===== src/rtl/gray_step_monitor.sv =====
// rtl/gray_step_monitor.sv - checks each gray-counter step against its enable and tracks hazards
module gray_step_monitor #(
  parameter int M     = 3,
  parameter int ERR_W = 8
) (
  input  logic             clk,
  input  logic             rst_n,
  input  logic             enable,
  input  logic [M-1:0]     gray_code,
  input  logic             clear,
  output logic [M-1:0]     bin_code,
  output logic             hazard,
  output logic [1:0]       hazard_type,
  output logic             hazard_sticky,
  output logic [ERR_W-1:0] hazard_count,
  output logic [1:0]       state
);

  localparam logic [1:0] ST_INIT  = 2'b00;
  localparam logic [1:0] ST_TRACK = 2'b01;
  localparam logic [1:0] ST_FAULT = 2'b10;

  localparam logic [1:0] T_LEGAL  = 2'b00;
  localparam logic [1:0] T_UNEXP  = 2'b01;
  localparam logic [1:0] T_MULTI  = 2'b10;
  localparam logic [1:0] T_WRONG  = 2'b11;

  localparam logic [ERR_W-1:0] COUNT_MAX = {ERR_W{1'b1}};

  function automatic logic [M-1:0] gray2bin(input logic [M-1:0] g);
    logic [M-1:0] b;
    b[M-1] = g[M-1];
    for (int i = M - 2; i >= 0; i--) begin
      b[i] = b[i+1] ^ g[i];
    end
    return b;
  endfunction

  logic [M-1:0] prev_gray;
  logic         en_d;
  logic [M-1:0] diff;
  logic         multi_flip;
  logic [1:0]   step_type;

  // Clearing the lowest set bit leaves something only when two or more bits flipped.
  always_comb begin
    diff       = gray_code ^ prev_gray;
    multi_flip = (diff & (diff - M'(1))) != '0;
    step_type  = T_LEGAL;
    if (!en_d && diff != '0) begin
      step_type = T_UNEXP;
    end else if (multi_flip) begin
      step_type = T_MULTI;
    end else if (en_d && gray2bin(gray_code) != gray2bin(prev_gray) + M'(1)) begin
      step_type = T_WRONG;
    end
  end

  always_ff @(posedge clk or negedge rst_n) begin
    if (!rst_n) begin
      prev_gray     <= '0;
      en_d          <= 1'b0;
      bin_code      <= '0;
      hazard        <= 1'b0;
      hazard_type   <= T_LEGAL;
      hazard_sticky <= 1'b0;
      hazard_count  <= '0;
      state         <= ST_INIT;
    end else begin
      prev_gray <= gray_code;
      en_d      <= enable;
      bin_code  <= gray2bin(gray_code);

      if (clear) begin
        hazard        <= 1'b0;
        hazard_type   <= T_LEGAL;
        hazard_sticky <= 1'b0;
        hazard_count  <= '0;
        state         <= ST_INIT;
      end else begin
        case (state)
          ST_TRACK, ST_FAULT: begin
            hazard_type <= step_type;
            hazard      <= (step_type != T_LEGAL);
            if (step_type != T_LEGAL) begin
              hazard_sticky <= 1'b1;
              state         <= ST_FAULT;
              if (hazard_count != COUNT_MAX) begin
                hazard_count <= hazard_count + ERR_W'(1);
              end
            end
          end
          // INIT only primes prev_gray; the unused encoding also recovers here.
          default: begin
            hazard      <= 1'b0;
            hazard_type <= T_LEGAL;
            state       <= ST_TRACK;
          end
        endcase
      end
    end
  end

endmodule


===== config.mk =====
export PLATFORM = ihp-sg13g2
export DESIGN_NAME = gray_step_monitor
export DESIGN_NICKNAME = d
export VERILOG_FILES = /design/src/rtl/gray_step_monitor.sv
export SDC_FILE = /design/constraint.sdc
export NUM_CORES = 1
export LEC_CHECK = 0
export BUFFER_PORTS_ARGS = -buffer_cell sg13g2_buf_2
export CORE_AREA = 18 18 81 84
export CTS_CLUSTER_DIAMETER = 80
export DETAILED_ROUTE_END_ITERATION = 10
export DIE_AREA = 0 0 99 102
export PLACE_DENSITY = 0.8
export SETUP_SLACK_MARGIN = 0.05
export SLEW_MARGIN = 5
export SYNTH_ARGS = -nofsm -noshare
export SYNTH_HDL_FRONTEND = slang
export SYNTH_SLANG_ARGS = --single-unit

===== constraint.sdc =====
create_clock -name clk -period 1.45 [get_ports clk]
set_clock_uncertainty 0.05 [all_clocks]
set_input_delay 0.0725 -clock clk [delete_from_list [all_inputs] [get_ports clk]]
set_output_delay 0.0725 -clock clk [all_outputs]
set_load 0.02 [all_outputs]

==> results of run 1 <==
==> repair_timing <==
action / CTS / global route
hold buffers: 4 / 0
endpoints found under the setup margin: 0 / 8
hold endpoints to repair: 4 / 0
setup buffers: 0 / 6
==> power breakdown <==
part | internal, mW | switching [mW] | total (mW)
Sequential | 0.861 | 0.0380 | 0.899
Combinational | 0.151 | 0.192 | 0.343
Clock | 0.0683 | 0.104 | 0.173
Total | 1.08 | 0.334 | 1.41
==> flip-flops by register name, indices dropped and copies added, names as in the netlist <==
name           cells
hazard_count       8
en_d               1
hazard_sticky      1
bin_code           3
hazard_type        2
prev_gray          2
hazard             1
state              2
==> through the flow <==
stage | power (mW) | setup slack [ns] | instances
finish | 1.41 | 0.0817 | 142
global route | 1.49 | 0.0549 | 142
CTS | 1.42 | 0.0899 | 136
detailed placement | 1.25 | 0.173 | 127
global placement | 1.23 | 0.229 | 127
floorplan | 1.11 | 0.288 | 102
==> path summary, 6_finish.rpt <==
kind                                                    end  slack, ns                 startpoint
worst min-delay path            hazard_count[7]$_DFFE_PN0P_       0.04                      rst_n
worst min register to register    hazard_sticky$_DFFE_PN0P_       0.25  hazard_sticky$_DFFE_PN0P_
max in group asynchronous             bin_code[1]$_DFF_PN0_       1.02                      rst_n
min in group clk                      bin_code[1]$_DFF_PN0_       0.05               gray_code[2]
worst max register to register  hazard_count[1]$_DFFE_PN0P_       0.19      bin_code[2]$_DFF_PN0_
worst max-delay path            hazard_count[1]$_DFFE_PN0P_       0.08               gray_code[0]
==> critical path, cell delays in order <==
cell and delay, ns:
dlygate4sd3_1 0.36, buf_2 0.11, nor2b_1 0.09, a22oi_1 0.09, nand3_1 0.15, and3_2 0.18
buf_1 0.08, nor3_2 0.09, mux2_1 0.17
==> cell type report <==
type | instances | area [µm²] | share of cell area
inverter | 7 | 38.1 | 0.0172
clock buffer | 5 | 45.4 | 0.0204
multi-input combinational | 72 | 795 | 0.358
sequential | 20 | 980 | 0.442
timing repair buffer | 38 | 361 | 0.163
==> cell usage in the layout (no fill, tap or decap), drive strengths merged, types with 2 or more instances in the layout <==
cell type	instances
a21oi	8
mux2	4
and4	4
inv	7
xnor2	3
nor2b	4
o21ai	2
nor3	7
dlygate4sd3	4
and2	2
nand2b	2
nand3	7
and3	3
nand2	3
xor2	4
a22oi	2
nor2	11
buf	39
nand3b	2
dfrbpq	20
==> metal layers <==
metal   up-vias  wire, µm  GRT usage
Metal1      450         -          -
Metal2      349      1840      0.130
Metal3       13      1170     0.0598
Metal4        0        60          0
Metal5        -         0          0
==> cell families after synthesis <==
group | Yosys count
AO/OA/AOI/OAI | 12
multiplexers | 4
flip-flops | 20
XOR/XNOR | 7
AND/OR/NAND/NOR | 49
buffers and inverters | 10
==> impl_metrics.tcl, run 1 <==
set metrics [dict create \
    routed_via_density 5.72 \
    diodes 0 \
    synth_area_um2 1830 \
    post_cts_resized 0 \
    ys_types 26 \
    globalplace.congestion 0.471 \
    clockBufferDepth 2 \
    worstMarginPinSlew_ns 0.214 \
    status "finished, final reports clean" \
    grt_pass1_vias 812 \
    synth_cells 102 \
    worstPathArrival_ns 1.40 \
    clk_pin_slew_ns 0.05 \
    crit_fanout 7 \
    portBuffers 23 \
    setup_viol 0 \
    num_vias 812 \
    rsz0062_at_grt "no" \
    synth_comb_area_leader "simple AND/OR/NAND/NOR gates" \
    ant_nets 0 \
    max-cap-violations 0 \
    hold_violations 0 \
    syn2layout_area_growth_pct 21.0 \
    crit_required_ns 1.48 \
    grt_pass1_wl_um 5020 \
    fin_util 0.553 \
    design_area_um2 2220 \
    n_tap_cell 0 \
    synth_top_area_share 0.534 \
    synth_warnings 1 \
    post_synth_mux_area_share 0.0396 \
    final_nets 151 \
    synth_compound_area_frac 0.0613 \
    r2r_cells 7 \
    hold_path.class "in -> async" \
    end_kind "flip-flop" \
    tns_ns 0 \
    track_usage 0.0457 \
    die_h_um 102 \
    synth_ff_type "dfrbpq_1" \
    firstDrtPassIters 4 \
    syn_nets 109 \
    cts_made_buffers 5 \
    totalWireLength_um 3070 \
    rows 17 \
    path_class "in -> reg" \
    grt_max_degree 9 \
    drive_above_1_share 0.254 \
    clkLatencyLatePin_ns 0.19 \
    ys_ff_latch 20 \
    post-route-min-period_ns 1.37 \
    start_util 0.457 \
    finalMaxSlewViolations 0 \
    drt_iter0_drc 49 \
    cts_tree "done" \
    max_freq_mhz 731 \
    dpl-instance-area_um2 2060 \
    hpwl_um 2460 \
    synthXorXnorAreaFrac 0.0554 \
    antenna_found_initial 0 \
    synth_area_leaders "dfrbpq_1 (53%), nor2_1 (4.4%), a21oi_1 (4.0%), mux2_1 (4.0%), nand3_1 (3.5%)" \
    pwr_density_cell_nw_per_um2 637 \
    cts_max_level 2 \
    synth-simple-area-share 0.277 \
    fill_cells 230 \
    drv_fanout 0 \
    synthTopCellsByCount "dfrbpq_1 (20), nor2_1 (11), a21oi_1 (8)" \
    ys_seq_area_frac 0.534 \
    ios 24 \
    maxSlewHeadroom 0.915 \
    leakagePower_nw 120 \
    wl_per_cell_um 21.6 \
    coreArea_um2 4010 \
    cts_sinks 20 \
    die_width_um 99 \
    grt-ovfl-total 0 \
    cts_root_buf "buf_2" \
    dieArea_um2 10100 \
    post-route-drc-count 0 \
    timing.final.crit_share 0.944 \
    yosysMostFrequentCell "dfrbpq_1" \
    ir_drop_mv 2.19 \
    cp-start-kind "input port" \
    synth_top_cell_by_area "dfrbpq_1" \
    post_synth.cell_area_avg_um2 18.0 \
    holdWs_ns 0.0447 \
]
No activity file was read; power rests on OpenSTA's default activity.
==> run 2, diff against run 1 <==
--- a/config.mk
+++ b/config.mk
@@ -11,6 +11,7 @@
 export DETAILED_ROUTE_END_ITERATION = 10
 export DIE_AREA = 0 0 99 102
 export PLACE_DENSITY = 0.8
+export RECOVER_POWER = 100
 export SETUP_SLACK_MARGIN = 0.05
 export SLEW_MARGIN = 5
 export SYNTH_ARGS = -nofsm -noshare
==> run 2 against run 1 <==
  * First-iteration DRC count fell by 2.0%
  * Count of clock-buffer cells in the layout unchanged
  * Non-clock buffer count stayed put
  * Critical path depth unchanged
  * Via count down 1.1%
  * Die area stayed put
  * Cell count unchanged
  * Core utilization decreased by 1.5 points
  * Sequential share of layout area is 1.2 points higher
  * Power decreased by 1.9%
  * Routed wire length fell by 0.36%
  * Largest power group unchanged
==> impl_metrics.tcl, run 2 (synthesized netlist as in run 1, its figures left out) <==
set metrics [dict create \
    cts_tree "done" \
    top_register "hazard_count" \
    wl_metal3_um 1180 \
    finalMaxSlewViolations 0 \
    start_util 0.457 \
    portBuffers 23 \
    status "finished, final reports clean" \
    antenna_found_initial 0 \
    cts_made_buffers 5 \
    max-cap-violations 0 \
    hold_violations 0 \
    rows 17 \
    worst_slack_ns 0.0825 \
    grt_max_degree 9 \
    end_kind "flip-flop" \
    cp-start-kind "input port" \
    post-place-ws_ns 0.173 \
    largest_reg_flops 8 \
    path_class "in -> reg" \
    post-route-min-period_ns 1.37 \
    crit_start "gray_code[0]" \
    die_h_um 102 \
    timing.final.crit_share 0.943 \
    crit_fanout 7 \
    track_usage 0.0457 \
    clockBufferDepth 2 \
    worstPathArrival_ns 1.40 \
    final_common_cell "buf_1" \
    globalplace.congestion 0.471 \
    pwr_density_cell_nw_per_um2 643 \
    cts_sinks 20 \
    drt_iter0_drc 48 \
    ir_drop_mv 2.06 \
    post-route-drc-count 0 \
    leakagePower_nw 121 \
    num_vias 803 \
    r2r-start "prev_gray[0]$_DFF_PN0_" \
    n_tap_cell 0 \
    clk_pin_slew_ns 0.05 \
    hpwl_um 2460 \
    tns_ns 0 \
    worstMarginPinSlew_ns 0.214 \
    grt-ovfl-total 0 \
    firstDrtPassIters 3 \
    r2r_cells 8 \
    dieArea_um2 10100 \
    reg2reg_setup_slack_ns 0.19 \
    routed_via_density 5.65 \
    metal2_length_um 1840 \
    reg2reg_to "hazard_count[0]$_DFFE_PN0P_" \
    final_nets 151 \
    cts_root_buf "buf_2" \
    holdWs_ns 0.0753 \
    final_cell_mix "buf_1 (31), dfrbpq_1 (20), nor2_1 (11)" \
    grt_pass1_wl_um 5020 \
    crit_required_ns 1.48 \
    setup_viol 0 \
    wl_metal4_um 34 \
    diodes 0 \
    grt_pass1_vias 812 \
    crit_path_end "hazard_count[1]$_DFFE_PN0P_" \
    cts_max_level 2 \
    syn2layout_area_growth_pct 17.7 \
    wl_per_cell_um 21.5 \
    hold_path.class "in -> reg" \
    routed.top_layer "Metal4" \
    clkLatencyLatePin_ns 0.19 \
    totalWireLength_um 3060 \
    drive_above_1_share 0.0845 \
    maxSlewHeadroom 0.915 \
    drv_fanout 0 \
    fill_cells 242 \
    ios 24 \
    ant_nets 0 \
    coreArea_um2 4010 \
    max_freq_mhz 731 \
    die_width_um 99 \
    rsz0062_at_grt "no" \
    top_regs "hazard_count x8, bin_code x3" \
]
==> run 2: cell count changes in the layout (fill, tap and decap cells not counted), moves of 2 or more <==
cell,before,now
nor3_1,4,6
buf_1,10,31
nor3_2,3,1
buf_2,28,8
==> run 2: repair_timing <==
item / 4_1_cts / 5_1_grt
hold buffers: 4 / 0
setup buffers: 0 / 6
endpoints found under the hold margin: 4 / 0
gates resized for setup: 0 / 0
endpoints found under the setup margin: 0 / 8
==> run 2: power breakdown <==
group	switching [mW]	total [mW]	internal, mW
Clock	0.104	0.172	0.0683
Sequential	0.0363	0.897	0.861
Combinational	0.190	0.318	0.128
Total	0.330	1.39	1.06
==> run 2: how the worst min path moves through the flow <==
stage                             from  slack (ns)  cells after the start                           to
final                            clear        0.08                      3  hazard_count[1]$_DFFE_PN0P_
after global placement          enable        0.11                      1               en_d$_DFF_PN0_
after global routing             clear        0.06                      3  hazard_count[1]$_DFFE_PN0P_
after detailed placement        enable        0.11                      1               en_d$_DFF_PN0_
after CTS                        rst_n        0.04                      1  hazard_count[7]$_DFFE_PN0P_
after floorplan           gray_code[2]        0.05                      0        bin_code[2]$_DFF_PN0_
==> run 2: layer usage <==
| metal | vias up | global-route usage |
|---|---|---|
| Metal1 | 452 | - |
| Metal2 | 345 | 0.130 |
| Metal3 | 6 | 0.0598 |
| Metal4 | 0 | 0 |
| Metal5 | - | 0 |
==> run 2: critical path, stage by stage <==
cell and delay [ns]:
dlygate4sd3_1 0.36, buf_2 0.11, nor2b_1 0.09, a22oi_1 0.09
nand3_1 0.15, and3_2 0.18, buf_1 0.08, nor3_2 0.09
mux2_1 0.17
==> run 2: cell type report <==
| cell class | instances | area, µm² | share of cell area |
|---|---|---|---|
| Timing Repair Buffer | 38 | 318 | 0.147 |
| Clock buffer | 5 | 45.4 | 0.0210 |
| Sequential cell | 20 | 980 | 0.454 |
| Multi-Input combinational cell | 72 | 778 | 0.361 |
| Inverter | 7 | 38.1 | 0.0176 |
==> run 2: per-stage QoR <==
step                cells  utilization  power (mW)  instance area, µm²
finish                142        0.538        1.39                2160
global route          142        0.538        1.46                2160
CTS                   136        0.541        1.42                2170
detailed placement    127        0.513        1.25                2060
global placement      127        0.513        1.23                2060
floorplan             102            -        1.11                1830
==> run 3, diff against run 2 <==
--- a/config.mk
+++ b/config.mk
@@ -6,11 +6,11 @@
 export NUM_CORES = 1
 export LEC_CHECK = 0
 export BUFFER_PORTS_ARGS = -buffer_cell sg13g2_buf_2
-export CORE_AREA = 18 18 81 84
+export CORE_AREA = 18 18 92 95
 export CTS_CLUSTER_DIAMETER = 80
 export DETAILED_ROUTE_END_ITERATION = 10
-export DIE_AREA = 0 0 99 102
-export PLACE_DENSITY = 0.8
+export DIE_AREA = 0 0 110 113
+export PLACE_DENSITY = 0.63
 export RECOVER_POWER = 100
 export SETUP_SLACK_MARGIN = 0.05
 export SLEW_MARGIN = 5
==> run 3 against run 2 <==
  * Clock power is 40% higher
  * Core utilization is 14 points lower
  * Power is 5.4% higher
  * Routed wire length is 7.5% higher
  * Flip-flop and latch count stayed put
  * Global-route usage is 0.53 points lower
  * Non-clock buffer count is 1 lower
  * Combinational power is 1% higher
==> impl_metrics.tcl, run 3 (synthesized netlist as in run 1, its figures left out) <==
set metrics [dict create \
    max-cap-violations 0 \
    max_stage_delay_ns 0.36 \
    maxSlewHeadroom 0.912 \
    hold_path_depth 3 \
    coreArea_um2 5550 \
    track_usage 0.0404 \
    worst_slack_ns 0.104 \
    intPower_mw 1.12 \
    grt_max_degree 9 \
    largest_reg_flops 8 \
    num_vias 831 \
    switchingPower_mw 0.342 \
    crit_required_ns 1.47 \
    final_nets 150 \
    routed_via_density 5.89 \
    top_regs "hazard_count x8, bin_code x3" \
    dieArea_um2 12400 \
    grt_pass1_vias 847 \
    worstPathArrival_ns 1.37 \
    post-place-ws_ns 0.149 \
    hold_path.class "in -> reg" \
    post-route-drc-count 0 \
    cp_slowest_cell "dlygate4sd3_1" \
    setup_viol 0 \
    clkPwrFrac 0.165 \
    clockBufferDepth 2 \
    rsz0062_at_grt "no" \
    cts_root_buf "buf_4" \
    path_class "in -> reg" \
    portBuffers 23 \
    totalWireLength_um 3290 \
    power_frac_comb 0.220 \
    die_h_um 113 \
    die_width_um 110 \
    drive_above_1_share 0.0851 \
    ir_drop_mv 3.94 \
    final_cell_mix "buf_1 (29), dfrbpq_1 (20), nor2_1 (11)" \
    register_area_um2 980 \
    diodes 0 \
    grt-ovfl-total 0 \
    top_register "hazard_count" \
    dp.cells 127 \
    path_cells "dlygate4sd3_1 > buf_4 > nor2b_1 > a22oi_1 > nand3b_1 > and3_1 > nor4_2 > mux2_1" \
    globalplace.congestion 0.491 \
    ant_nets 0 \
    wl_per_cell_um 23.3 \
    leakagePower_nw 217 \
    n_tap_cell 0 \
    cp-start-kind "input port" \
    grt_pass1_wl_um 5280 \
    timing.final.crit_share 0.928 \
    switching_share 0.234 \
    firstDrtPassIters 4 \
    path_delay_family "simple AND/OR/NAND/NOR gates" \
    tns_ns 0 \
    pwr_density_cell_nw_per_um2 667 \
    hpwl_um 2580 \
    cts_max_level 2 \
    worstMarginPinSlew_ns 0.220 \
    cts_sinks 20 \
    stdcell_count 141 \
    cp_num_cells 8 \
    total_power_mw 1.46 \
    drv_fanout 0 \
    final_common_cell "buf_1" \
    antenna_found_initial 0 \
    fill_cells 366 \
    ios 24 \
    start_util 0.330 \
    finalMaxSlewViolations 0 \
    end_kind "flip-flop" \
    r2r_cells 6 \
    clkLatencyLatePin_ns 0.18 \
    crit_fanout 7 \
    multi_input_area_um2 778 \
    clk_pin_slew_ns 0.04 \
    max_freq_mhz 743 \
    rows 20 \
    drt_iter0_drc 62 \
    cts_made_buffers 5 \
    post-route-min-period_ns 1.35 \
    hold_violations 0 \
    seqPwrFrac 0.615 \
    cts_tree "done" \
    path_buf_inv 2 \
    status "finished, final reports clean" \
    syn2layout_area_growth_pct 19.5 \
]
## run 3: cell type report
class | instances | area share
inverters | 7 | 0.0174
repair buffers | 37 | 0.147
flip-flops and latches | 20 | 0.447
multi-input cells | 72 | 0.355
clock buffers | 5 | 0.0331
## run 3: repair_timing
action,CTS,global route
hold buffers,4,0
endpoints found under the setup margin,0,13
resized for setup,0,1
setup buffers,0,5
endpoints found under the hold margin,4,0
## run 3: power groups by stage
stage	sequential, mW	combinational, mW	clock [mW]
after floorplan	0.954	0.161	0
after CTS	0.899	0.346	0.255
after global routing	0.905	0.364	0.277
after global placement	0.908	0.330	0
after detailed placement	0.909	0.337	0
final	0.899	0.322	0.241
## run 3: final timing paths
check / from / to / slack, ns
worst max-delay path: gray_code[0] / hazard_count[3]$_DFFE_PN0P_ / 0.10
worst min-delay path: clear / hazard_count[2]$_DFFE_PN0P_ / 0.09
min in group asynchronous: rst_n / bin_code[1]$_DFF_PN0_ / 0.11
worst max register to register: prev_gray[0]$_DFF_PN0_ / hazard_count[3]$_DFFE_PN0P_ / 0.15
max in group asynchronous: rst_n / hazard_count[6]$_DFFE_PN0P_ / 0.95
worst min register to register: hazard_sticky$_DFFE_PN0P_ / hazard_sticky$_DFFE_PN0P_ / 0.25
## run 3: worst min-delay path, cell delays in order
cell,delay [ns]
buf_2,0.08
nor2_1,0.04
mux2_1,0.10
## run 3: metrics by stage
stage / hold WS, ns / utilization / area, µm²
global placement: 0.115 / 0.371 / 2060
finish: 0.0858 / 0.395 / 2190
detailed placement: 0.114 / 0.371 / 2060
CTS: 0.0477 / 0.395 / 2200
global route: 0.0829 / 0.395 / 2190
floorplan: 0.0547 / - / 1830
## run 3: layer usage
| layer | global-route usage | up-vias | wire length, µm |
|---|---|---|---|
| Metal5 | 0 | - | 0 |
| Metal4 | 0 | 0 | 38 |
| Metal3 | 0.0624 | 10 | 1380 |
| Metal2 | 0.106 | 371 | 1870 |
| Metal1 | - | 450 | - |
